<file path="src/rtl/note_input.sv">
// Front-panel input controller: synchronises and debounces the push-buttons, auto-repeats the
// note buttons, and applies the resulting events to the registered note/octave/track state.
module note_input #(
    parameter int unsigned TICK_DIV         = 50000,
    parameter int unsigned DEBOUNCE_SAMPLES = 4,
    parameter int unsigned REPEAT_DELAY     = 500,
    parameter int unsigned REPEAT_RATE      = 100
) (
    input  logic       clk,
    input  logic       rst,
    input  logic       btn_note_up,
    input  logic       btn_note_dn,
    input  logic       btn_oct_up,
    input  logic       btn_oct_dn,
    input  logic       btn_acc,
    input  logic       btn_track,
    input  logic       btn_play,
    output logic [2:0] note,
    output logic [1:0] octave,
    output logic       accident,
    output logic       current_track,
    output logic [1:0] track_playing,
    output logic       changed
);

    localparam int unsigned NB   = 7;
    localparam int unsigned DS   = DEBOUNCE_SAMPLES;
    localparam int unsigned TW   = (TICK_DIV > 1) ? $clog2(TICK_DIV) : 1;
    localparam int unsigned RMAX = (REPEAT_DELAY > REPEAT_RATE) ? REPEAT_DELAY : REPEAT_RATE;
    localparam int unsigned CW   = $clog2(RMAX + 1);

    localparam logic [TW-1:0] TickLast  = TW'(TICK_DIV - 1);
    localparam logic [CW-1:0] DelayLast = CW'(REPEAT_DELAY);
    localparam logic [CW-1:0] RateLast  = CW'(REPEAT_RATE);

    // Button index order: 0 note_up, 1 note_dn, 2 oct_up, 3 oct_dn, 4 acc, 5 track, 6 play.
    typedef enum logic [1:0] {StIdle, StDelay, StRepeat} rpt_state_e;

    logic [NB-1:0]         btn_raw;
    logic [NB-1:0]         sync1_q, sync2_q;
    logic [TW-1:0]         tick_cnt_q, tick_cnt_d;
    logic                  tick;
    logic [NB-1:0][DS-1:0] hist_q, hist_d;
    logic [NB-1:0]         level_q, level_d;
    logic [NB-1:0]         press;
    rpt_state_e            rpt_state_q [2];
    rpt_state_e            rpt_state_d [2];
    logic [CW-1:0]         rpt_cnt_q [2];
    logic [CW-1:0]         rpt_cnt_d [2];
    logic [CW-1:0]         rpt_inc [2];
    logic [1:0]            step;
    logic [NB-1:0]         ev_q, ev_d;

    logic [2:0] note_q, note_d;
    logic [1:0] octave_q, octave_d;
    logic       accident_q, accident_d;
    logic       track_q, track_d;
    logic [1:0] playing_q, playing_d;
    logic       changed_q, changed_d;

    assign btn_raw = {btn_play, btn_track, btn_acc, btn_oct_dn, btn_oct_up,
                      btn_note_dn, btn_note_up};

    assign tick       = (tick_cnt_q == TickLast);
    assign tick_cnt_d = tick ? '0 : tick_cnt_q + 1'b1;

    always_comb begin
        hist_d  = hist_q;
        level_d = level_q;
        if (tick) begin
            for (int i = 0; i < NB; i++) begin
                hist_d[i] = (hist_q[i] << 1) | DS'(sync2_q[i]);
                if (hist_d[i] == {DS{sync2_q[i]}} && sync2_q[i] != level_q[i]) begin
                    level_d[i] = sync2_q[i];
                end
            end
        end
    end

    assign press = level_d & ~level_q;

    // Auto-repeat for the two note buttons; release is taken from the debounced level.
    always_comb begin
        step = '0;
        for (int i = 0; i < 2; i++) begin
            rpt_state_d[i] = rpt_state_q[i];
            rpt_cnt_d[i]   = rpt_cnt_q[i];
            rpt_inc[i]     = rpt_cnt_q[i] + 1'b1;
            case (rpt_state_q[i])
                StIdle: begin
                    if (press[i]) begin
                        step[i]        = 1'b1;
                        rpt_state_d[i] = StDelay;
                        rpt_cnt_d[i]   = '0;
                    end
                end
                StDelay: begin
                    if (!level_q[i]) begin
                        rpt_state_d[i] = StIdle;
                    end else if (tick) begin
                        if (rpt_inc[i] == DelayLast) begin
                            step[i]        = 1'b1;
                            rpt_state_d[i] = StRepeat;
                            rpt_cnt_d[i]   = '0;
                        end else begin
                            rpt_cnt_d[i] = rpt_inc[i];
                        end
                    end
                end
                StRepeat: begin
                    if (!level_q[i]) begin
                        rpt_state_d[i] = StIdle;
                    end else if (tick) begin
                        if (rpt_inc[i] == RateLast) begin
                            step[i]      = 1'b1;
                            rpt_cnt_d[i] = '0;
                        end else begin
                            rpt_cnt_d[i] = rpt_inc[i];
                        end
                    end
                end
                default: rpt_state_d[i] = StIdle;
            endcase
        end
    end

    assign ev_d = {press[NB-1:2], step};

    always_comb begin
        note_d     = note_q;
        octave_d   = octave_q;
        accident_d = accident_q;
        track_d    = track_q;
        playing_d  = playing_q;

        if (ev_q[4]) accident_d = ~accident_q;
        // A note change overrides an accidental toggle in the same cycle.
        if (ev_q[0] && !ev_q[1]) begin
            note_d     = (note_q == 3'd6) ? 3'd0 : note_q + 3'd1;
            accident_d = 1'b0;
        end else if (ev_q[1] && !ev_q[0]) begin
            note_d     = (note_q == 3'd0) ? 3'd6 : note_q - 3'd1;
            accident_d = 1'b0;
        end

        if (ev_q[2] && !ev_q[3] && octave_q != 2'd3) octave_d = octave_q + 2'd1;
        if (ev_q[3] && !ev_q[2] && octave_q != 2'd0) octave_d = octave_q - 2'd1;

        if (ev_q[6]) playing_d[track_q] = ~playing_q[track_q];
        if (ev_q[5]) track_d = ~track_q;

        changed_d = (note_d != note_q) || (octave_d != octave_q) ||
                    (accident_d != accident_q) || (track_d != track_q) ||
                    (playing_d != playing_q);
    end

    always_ff @(posedge clk) begin
        if (rst) begin
            sync1_q     <= '0;
            sync2_q     <= '0;
            tick_cnt_q  <= '0;
            hist_q      <= '0;
            level_q     <= '0;
            ev_q        <= '0;
            for (int i = 0; i < 2; i++) begin
                rpt_state_q[i] <= StIdle;
                rpt_cnt_q[i]   <= '0;
            end
            note_q      <= 3'd0;
            octave_q    <= 2'd1;
            accident_q  <= 1'b0;
            track_q     <= 1'b0;
            playing_q   <= 2'b00;
            changed_q   <= 1'b0;
        end else begin
            sync1_q     <= btn_raw;
            sync2_q     <= sync1_q;
            tick_cnt_q  <= tick_cnt_d;
            hist_q      <= hist_d;
            level_q     <= level_d;
            ev_q        <= ev_d;
            for (int i = 0; i < 2; i++) begin
                rpt_state_q[i] <= rpt_state_d[i];
                rpt_cnt_q[i]   <= rpt_cnt_d[i];
            end
            note_q      <= note_d;
            octave_q    <= octave_d;
            accident_q  <= accident_d;
            track_q     <= track_d;
            playing_q   <= playing_d;
            changed_q   <= changed_d;
        end
    end

    assign note          = note_q;
    assign octave        = octave_q;
    assign accident      = accident_q;
    assign current_track = track_q;
    assign track_playing = playing_q;
    assign changed       = changed_q;

endmodule

</file>
<file path="config.mk">
export PLATFORM = asap7
export DESIGN_NAME = note_input
export DESIGN_NICKNAME = d
export VERILOG_FILES = /design/src/rtl/note_input.sv
export SDC_FILE = /design/constraint.sdc
export NUM_CORES = 1
export LEC_CHECK = 0
export BUFFER_PORTS_ARGS = -buffer_cell BUFx4_ASAP7_75t_R
export CAP_MARGIN = 5
export CORE_MARGIN = 1.2
export CORE_UTILIZATION = 53
export CORNER = TC
export DETAILED_ROUTE_END_ITERATION = 7
export GPL_TIMING_DRIVEN = 0
export PLACE_DENSITY = 0.72
export SETUP_SLACK_MARGIN = 15.0
export SLEW_MARGIN = 20
export SYNTH_ARGS = -nofsm -noshare
export SYNTH_HDL_FRONTEND = slang
export SYNTH_SLANG_ARGS = --single-unit
export TNS_END_PERCENT = 50
</file>
<file path="constraint.sdc">
# times in ps, capacitances in fF
create_clock -name clk -period 390 [get_ports clk]
set_clock_uncertainty 15 [all_clocks]
set_input_delay 117 -clock clk [delete_from_list [all_inputs] [get_ports clk]]
set_output_delay 117 -clock clk [all_outputs]
set_load 5 [all_outputs]
</file>
==> results of run 1 <==
## critical path: stages (launching register included)
cell and delay (ps):
DFFHQNx1 65, OR5x1 63, OR5x1 62, OR4x1 53
OR3x1 38, XOR2x2 37, AND2x4 18
## kinds of logic after synthesis
| logic type | share of synthesized area |
|---|---|
| simple gates | 0.306 |
| flops | 0.432 |
| compound gates | 0.160 |
| buf+inv | 0.0687 |
| xor+xnor | 0.0343 |
## per-stage QoR
stage                     hold WS (ps)  std cells   util  area, um^2  worst slack [ps]
after floorplan                   33.9        510      -        65.5              37.8
after global placement            33.9        607  0.582        69.6              24.0
after detailed placement          34.1        607  0.582        69.6              21.6
after CTS                         33.6        623  0.604        72.2              17.4
after global routing              34.5        629  0.608        72.7              20.5
final                             32.6        629  0.608        72.7              27.1
## cell usage in the layout, fill, tap and decap left out, types with 13 or more instances in the layout
master,count
AND2x2,21
AND3x1,33
AND4x1,19
AO21x1,25
BUFx2,21
BUFx4,26
DFFHQNx1,97
INVx1,68
NAND2x1,50
NOR2x1,25
OA211x2,27
OR2x2,13
OR3x1,31
## sequential cells by signal, summed over array words and instances (netlist names)
name	flops
hist_q	21
changed	1
accident	1
track_playing	2
note	3
sync1_q	7
current_track	1
rpt_state_q	4
level_q	7
rpt_cnt_q	18
octave	2
ev_q	7
sync2_q	7
tick_cnt_q	16
## final cells by class
class / count / area [um^2] / area share
Tap cell: 80 / 2.33 / 0.0321
Clock buffer: 13 / 2.11 / 0.0291
Clock inverter: 3 / 0.467 / 0.00642
Multi-Input combinational cell: 324 / 32.7 / 0.450
Inverter: 68 / 2.97 / 0.0409
Buffer: 21 / 1.53 / 0.0211
Sequential cell: 97 / 28.3 / 0.389
Timing Repair Buffer: 23 / 2.26 / 0.0311
## power by group through the flow
stage / Combinational [mW] / Clock, mW / Sequential, mW
2_1_floorplan: 0.0115 / 0 / 0.310
3_3_place_gp: 0.0159 / 0 / 0.310
6_report: 0.0176 / 0.215 / 0.297
4_1_cts: 0.0160 / 0.218 / 0.298
3_5_place_dp: 0.0160 / 0 / 0.310
5_1_grt: 0.0185 / 0.226 / 0.297
## layer usage
layer	routed length (um)	GRT usage	vias up
M4	76	0.0278	15
M2	447	0.167	2309
M5	15	0.0155	0
M1	-	-	1812
M3	564	0.161	177
M7	0	0	-
M6	0	0	0
## repair_timing
action / 4_1_cts / 5_1_grt
resized for setup: 0 / 0
setup endpoints to repair: 0 / 1
setup buffers: 0 / 6
hold buffers: 0 / 0
## path summary, 6_finish.rpt
path | slack, ps | startpoint | end | depth (start not counted)
hold / removal | 33 | sync1_q[6]$_SDFF_PP0_ | sync2_q[6]$_SDFF_PP0_ | 1
setup / recovery | 27 | tick_cnt_q[2]$_SDFF_PP0_ | tick_cnt_q[15]$_SDFF_PP0_ | 6
setup reg to reg | 27 | tick_cnt_q[2]$_SDFF_PP0_ | tick_cnt_q[15]$_SDFF_PP0_ | 6
hold reg to reg | 33 | sync1_q[6]$_SDFF_PP0_ | sync2_q[6]$_SDFF_PP0_ | 1
==> run metrics, run 1 <==
Post-Route Setup TNS=0 ps; final max-slew violation count=0; Syn Nets=between 500 and 600; fin crit period=between 300 and 400 ps; area leader, netlist=DFFHQNx1; Core ar.=120 um^2; ant diodes=0; dominant synthesized flop cell=DFFHQNx1; largest net degree at the start of global routing=17; I/O Buffers=17; Detailed Routing Iterations Pass 1=4; most instantiated cells after synthesis=DFFHQNx1 (97), INVx1 (68), NAND2x1 (50), AND3x1 (33), OR3x1 (31); Peak VDD IR=a little over 5000 uV; Leak Pwr=a little under 70 nW; CTS tree=built; starting DRC count in detailed routing=approximately 140; WL/cell=1.75 um; vias in the first global route=4078; share of cells above drive strength 1=0.270; worst path arrival time=404 ps; Clock Power Share=0.406; top-count cell post-synth=DFFHQNx1; CP Max Fanout=5; Post-DP HPWL=~780 um; Final Hold Viols=0; Tot Pwr=around 0.53 mW; fmax=2760 MHz; Post-Syn Area=around 66 um^2; Async S/R FF share, synth=0; first-pass GRT wire length=about 1800 um; die height=between 10 and 15 um; die area=between 150 and 200 um^2; WL final=between 1000 and 1500 um; Die Width=roughly 14 um; Comb pwr share=0.033; Hold Crit Class=reg2reg; Psw=about 0.11 mW; via/cell ratio=6.86; RSZ-0062 raised after global routing=no; H-tree Lvls=3; Nets=553; PwrDens=roughly 7300 nW/um^2; GPL Wtd Cong=approximately 0.56; Worst setup EP type=flip-flop; CP startpoint kind=flip-flop; number of synthesized register bits=97; Syn Area/Cell=0.129 um^2; worst-skew pair later-pin latency=roughly 68 ps; setup violators final=0; GRT Util Overall=0.0766; TritonCTS Buffers=9; Starting Density=0.548; row count=40; clk root buf=BUFx4; Antenna Nets Post-Route=0; Ports=19; slew margin rel.=0.759; grt total ovfl=0; Setup CP Type=reg2reg; Yosys top cell area share=0.432; Worst-Margin Slew=a little under 80 ps; Area contributors post-synth=DFFHQNx1 (43%), NAND2x1 (6.7%), OA211x2 (4.8%); area delta synth->final=10.9%; Filler cells=610; Max clock buf depth=2; Residual DRC=0; CTS Sinks=97; Int Pwr=just over 0.4 mW; Sw Ratio=0.216; DR vias=between 4k and 5k; sequential fraction of the synthesis area=0.432; post-route clock period utilization=0.931; Data required, critical path=431 ps; max cap viols=0; Seq pwr share=0.561; status=finished, final reports clean; synth warn=1; Syn Inst Count=just over 500; CTS clk-pin slew, worst paths=between 20 and 30 ps; Distinct cells, synth=27
No activity file was read; power rests on OpenSTA's default activity.
==> inputs of run 2 (changes only) <==
- CORE_MARGIN: 1.2 -> unset
- CTS_CLUSTER_DIAMETER: unset -> 15
==> run 2 against run 1 <==
Effect of this change: count of clock-buffer cells in the layout decreased by 1; combinational power about the same; global-route usage rose by 0.21 points; cell count decreased by 0.16%; sequential power about the same.
==> run metrics, run 2 (synthesized netlist as in run 1, its figures left out) <==
Setup CP Type=reg2reg; Critical Path Stages=6; vias in the first global route=between 4k and 5k; FF-to-FF path depth=6; Starting Density=0.548; grt total ovfl=0; clk root buf=BUFx4; die height=~13 um; RSZ-0062 raised after global routing=no; Hold EP=sync2_q[3]$_SDFF_PP0_; pre-CTS worst setup slack=about 22 ps; worst-skew pair later-pin latency=67 ps; largest net degree at the start of global routing=16; Worst-Margin Slew=74.6 ps; Data required, critical path=~430 ps; WL/cell=roughly 1.7 um; die area=172 um^2; Leak Pwr=67.6 nW; CTS tree=built; max FFs per register=21; Die Width=13.1 um; fin crit period=364 ps; GPL Wtd Cong=0.554; Worst Hold Path Cells=1; Hold Slack=~31 ps; CP Max Fanout=5; routed wl M4=67 um; Max clock buf depth=2; Tot Pwr=around 0.48 mW; Post-Route Setup TNS=0 ps; area delta synth->final=9.46%; share of cells above drive strength 1=0.268; row count=40; Nets=about 550; Detailed Routing Iterations Pass 1=3; Critical path origin=tick_cnt_q[2]$_SDFF_PP0_; Hold Crit Class=reg2reg; CTS Sinks=a little under 100; starting DRC count in detailed routing=119; CP startpoint kind=flip-flop; max cap viols=0; M2 WL=448 um; H-tree Lvls=3; commonest cells after routing, fill and taps aside=DFFHQNx1 (97), INVx1 (68), NAND2x1 (50); r2r startpoint=tick_cnt_q[2]$_SDFF_PP0_; Post-DP HPWL=just under 800 um; via/cell ratio=approximately 7; Residual DRC=0; Ports=19; Peak VDD IR=around 4500 uV; ant diodes=0; Antenna Nets Post-Route=0; slowest CP cell=OR5x1; post-route setup slack=between 20 and 30 ps; commonest non-fill, non-tap cell in the layout=DFFHQNx1; biggest regs=hist_q x21, rpt_cnt_q x18, tick_cnt_q x16; I/O Buffers=17; first-pass GRT wire length=1820 um; slew margin rel.=0.767; Filler cells=about 620; hold_buf cts=0; worst path arrival time=~400 ps; r2r setup slk=26 ps; M3 Routed Length=roughly 560 um; status=finished, final reports clean; CTS clk-pin slew, worst paths=28 ps; CTS resizes=0; CP delay by family, top=simple AND/OR/NAND/NOR gates; WL final=about 1100 um; DR vias=between 4k and 5k; setup bufs post-CTS=0; largest reg by FF count=hist_q; Worst setup EP type=flip-flop; critical path cell sequence=OR5x1, OR5x1, OR4x1, OR3x1, XOR2x2, AND2x4; slowest stage delay, CP=approximately 65 ps; Final Hold Viols=0; fmax=~2700 MHz; Core ar.=around 120 um^2; setup violators final=0; reg-to-reg critical path endpoint=tick_cnt_q[15]$_SDFF_PP0_; TritonCTS Buffers=9; worst hold start=sync1_q[3]$_SDFF_PP0_; most frequent CP cell=OR5x1; Buf+Inv Stages, Crit Path=0; GRT Util Overall=0.0787; final max-slew violation count=0; PwrDens=roughly 6600 nW/um^2; post-route clock period utilization=0.933
[run 2: cell types whose count changed in the layout (fill, tap and decap cells not counted), sizes merged]
cell	before	now
BUF	57	56
CKINVDC	1	0
INV	70	71
[run 2: worst register-to-register path: cells and delay by family (launching register included)]
kind / cells / stage delay (ps)
and+or+nand+nor: 5 / 237
DFF: 1 / 65
xor gates and xnor gates: 1 / 36
[run 2: layer usage]
metal | vias to the layer above | GRT usage | part of all wire
M1 | 1811 | - | -
M2 | 2377 | 0.179 | 0.41
M3 | 170 | 0.160 | 0.51
M4 | 17 | 0.0199 | 0.061
M5 | 0 | 0.0238 | 0.018
M6 | 0 | 0 | 0
M7 | - | 0 | 0
[run 2: area by class of cell]
cell class	count	area, um^2	share of cell area
well taps	80	2.33	0.0325
multi-input cells	324	32.7	0.457
inverters	68	2.97	0.0415
clock buffers	12	1.31	0.0183
plain buffers	21	1.53	0.0213
flip-flops and latches	97	28.3	0.394
clock inverters	3	0.292	0.00407
repair buffers	23	2.26	0.0315
[run 2: how the worst max path moves through the flow]
stage	endpoint	slack [ps]
4_1_cts	tick_cnt_q[15]$_SDFF_PP0_	18
3_3_place_gp	tick_cnt_q[15]$_SDFF_PP0_	24
5_1_grt	tick_cnt_q[15]$_SDFF_PP0_	17
6_report	tick_cnt_q[15]$_SDFF_PP0_	26
3_5_place_dp	tick_cnt_q[15]$_SDFF_PP0_	22
2_1_floorplan	tick_cnt_q[15]$_SDFF_PP0_	38
[run 2: metrics by stage]
| step | utilization | instance area [um^2] | cells |
|---|---|---|---|
| after floorplan | - | 65.5 | 510 |
| after global placement | 0.582 | 69.6 | 607 |
| after detailed placement | 0.582 | 69.6 | 607 |
| after CTS | 0.596 | 71.2 | 622 |
| after global routing | 0.600 | 71.7 | 628 |
| final | 0.600 | 71.7 | 628 |
[run 2: power breakdown]
part           switching (mW)  leakage [nW]  internal (mW)
combinational         0.00908          44.4        0.00851
clock                  0.0977          1.94         0.0642
sequential            0.00250          21.3          0.295
==> inputs of run 3 (changes only) <==
- REMOVE_ABC_BUFFERS: unset -> 1
==> run 3 against run 2 <==
Effect of this change: register-to-register slack worse by 5 ps; setup slack worse by 4.7 ps; maximum frequency is 1.3% lower; final area is 0.16% lower.
==> run metrics, run 3 (synthesized netlist as in run 1, its figures left out) <==
status=finished, final reports clean; Ports=19; slew margin rel.=0.480; WL/cell=around 1.6 um; Nets=533; Core ar.=between 100 and 150 um^2; Worst setup EP type=flip-flop; fin crit period=between 300 and 400 ps; Max clock buf depth=2; largest net degree at the start of global routing=between 40 and 50; via/cell ratio=roughly 7.0; CTS tree=built; Residual DRC=0; hold_buf cts=0; reg-to-reg critical path endpoint=tick_cnt_q[15]$_SDFF_PP0_; Starting Density=0.548; first-pass GRT wire length=about 1700 um; CTS clk-pin slew, worst paths=31 ps; biggest regs=hist_q x21, rpt_cnt_q x18, tick_cnt_q x16; Antenna Nets Post-Route=0; post-route setup slack=between 20 and 25 ps; I/O Buffers=18; Data required, critical path=about 430 ps; Hold Crit Class=reg2reg; commonest cells after routing, fill and taps aside=DFFHQNx1 (97), INVx1 (67), NAND2x1 (50); H-tree Lvls=3; Post-DP HPWL=roughly 700 um; CP startpoint kind=flip-flop; Worst-Margin Slew=approximately 170 ps; die height=about 13 um; die area=172 um^2; worst-skew pair later-pin latency=about 68 ps; worst hold start=sync1_q[4]$_SDFF_PP0_; PwrDens=a little under 7000 nW/um^2; RSZ-0062 raised after global routing=no; fmax=approximately 2700 MHz; GRT Util Overall=0.0739; WL final=~1000 um; setup violators final=0; final max-slew violation count=0; Hold EP=sync2_q[4]$_SDFF_PP0_; DR vias=approximately 4.3k; Leak Pwr=67.1 nW; CTS Sinks=97; row count=40; post-route clock period utilization=0.945; Tot Pwr=~0.5 mW; vias in the first global route=approximately 4k; FF-to-FF path depth=6; Detailed Routing Iterations Pass 1=5; clk root buf=BUFx4; area delta synth->final=9.28%; Final Hold Viols=0; starting DRC count in detailed routing=119; pre-CTS worst setup slack=-2.45 ps; r2r setup slk=about 22 ps; ant diodes=0; TritonCTS Buffers=9; commonest non-fill, non-tap cell in the layout=DFFHQNx1; r2r startpoint=tick_cnt_q[0]$_SDFF_PP0_; max FFs per register=21; Peak VDD IR=4610 uV; Setup CP Type=reg2reg; max cap viols=0; Die Width=approximately 13 um; share of cells above drive strength 1=0.250; CP Max Fanout=5; worst path arrival time=approximately 410 ps; Filler cells=617; largest reg by FF count=hist_q; GPL Wtd Cong=approximately 0.53; Worst Hold Path Cells=1; grt total ovfl=0
run 3: cell types whose count changed in the layout (fill, tap and decap cells not counted), moves of 2 or more:
cell	before	now
BUFx6f	0	3
BUFx3	6	3
BUFx2	22	1
CKINVDCx5p33	0	2
run 3: what timing repair did:
action	in CTS	in global routing
pin swaps	0	1
setup buffers	0	3
endpoints found under the setup margin	7	6
endpoints found under the hold margin	0	0
resized for setup	3	0
run 3: worst max-delay path, stage by stage, from the launching register on:
cell and delay (ps):
DFFHQNx1 72, OR5x1 61, OR5x1 66, OR4x1 53, OR3x1 38, XOR2x2 37, AND2x4 18
run 3: area by class of cell:
class                   count  area (um^2)  area share
clock buffers              11         1.43      0.0200
multi-input cells         324         32.9       0.459
clock inverters             5         1.14      0.0159
repair buffers             24         2.54      0.0354
flip-flops and latches     97         28.3       0.395
inverters                  68         2.99      0.0417
well taps                  80         2.33      0.0326
run 3: how the worst max path moves through the flow:
stage                        startpoint                       endpoint  slack (ps)  cells past startpoint
3_5_place_dp   tick_cnt_q[8]$_SDFF_PP0_  rpt_cnt_q[0][14]$_SDFFE_PP0P_          -2                      6
4_1_cts        tick_cnt_q[8]$_SDFF_PP0_        hist_q[24]$_SDFFE_PP0P_          17                      8
5_1_grt        tick_cnt_q[4]$_SDFF_PP0_      tick_cnt_q[15]$_SDFF_PP0_          15                      6
6_report       tick_cnt_q[0]$_SDFF_PP0_      tick_cnt_q[15]$_SDFF_PP0_          22                      6
2_1_floorplan  tick_cnt_q[8]$_SDFF_PP0_          level_q[0]$_SDFF_PP0_          -9                      6
3_3_place_gp                        rst       tick_cnt_q[8]$_SDFF_PP0_         -73                      4
run 3: power by group:
part	leakage, nW	switching [mW]	internal [mW]
Sequential	21.3	0.00265	0.295
Combinational	43.3	0.00774	0.00641
Clock	2.47	0.107	0.0781
Total	67.1	0.118	0.379
run 3: layer usage:
metal  global-route usage  vias up  share of wire  wire length, um
M7                      0        -              0                0
M6                      0        0              0                0
M5                 0.0273        0          0.024               24
M4                 0.0172       19          0.057               57
M3                  0.153      171           0.51              507
M2                  0.162     2296           0.41              412
M1                      -     1771              -                -
run 3: stage by stage:
stage | cells | hold WS [ps] | utilization | area, um^2 | TNS (ps)
floorplan | 489 | 32.7 | - | 64.0 | -16.4
global placement | 587 | 34.1 | 0.570 | 68.2 | -3171
detailed placement | 590 | 34.1 | 0.574 | 68.6 | -2.45
CTS | 606 | 30.5 | 0.597 | 71.4 | 0
global route | 609 | 31.6 | 0.599 | 71.6 | 0
finish | 609 | 29.8 | 0.599 | 71.6 | 0
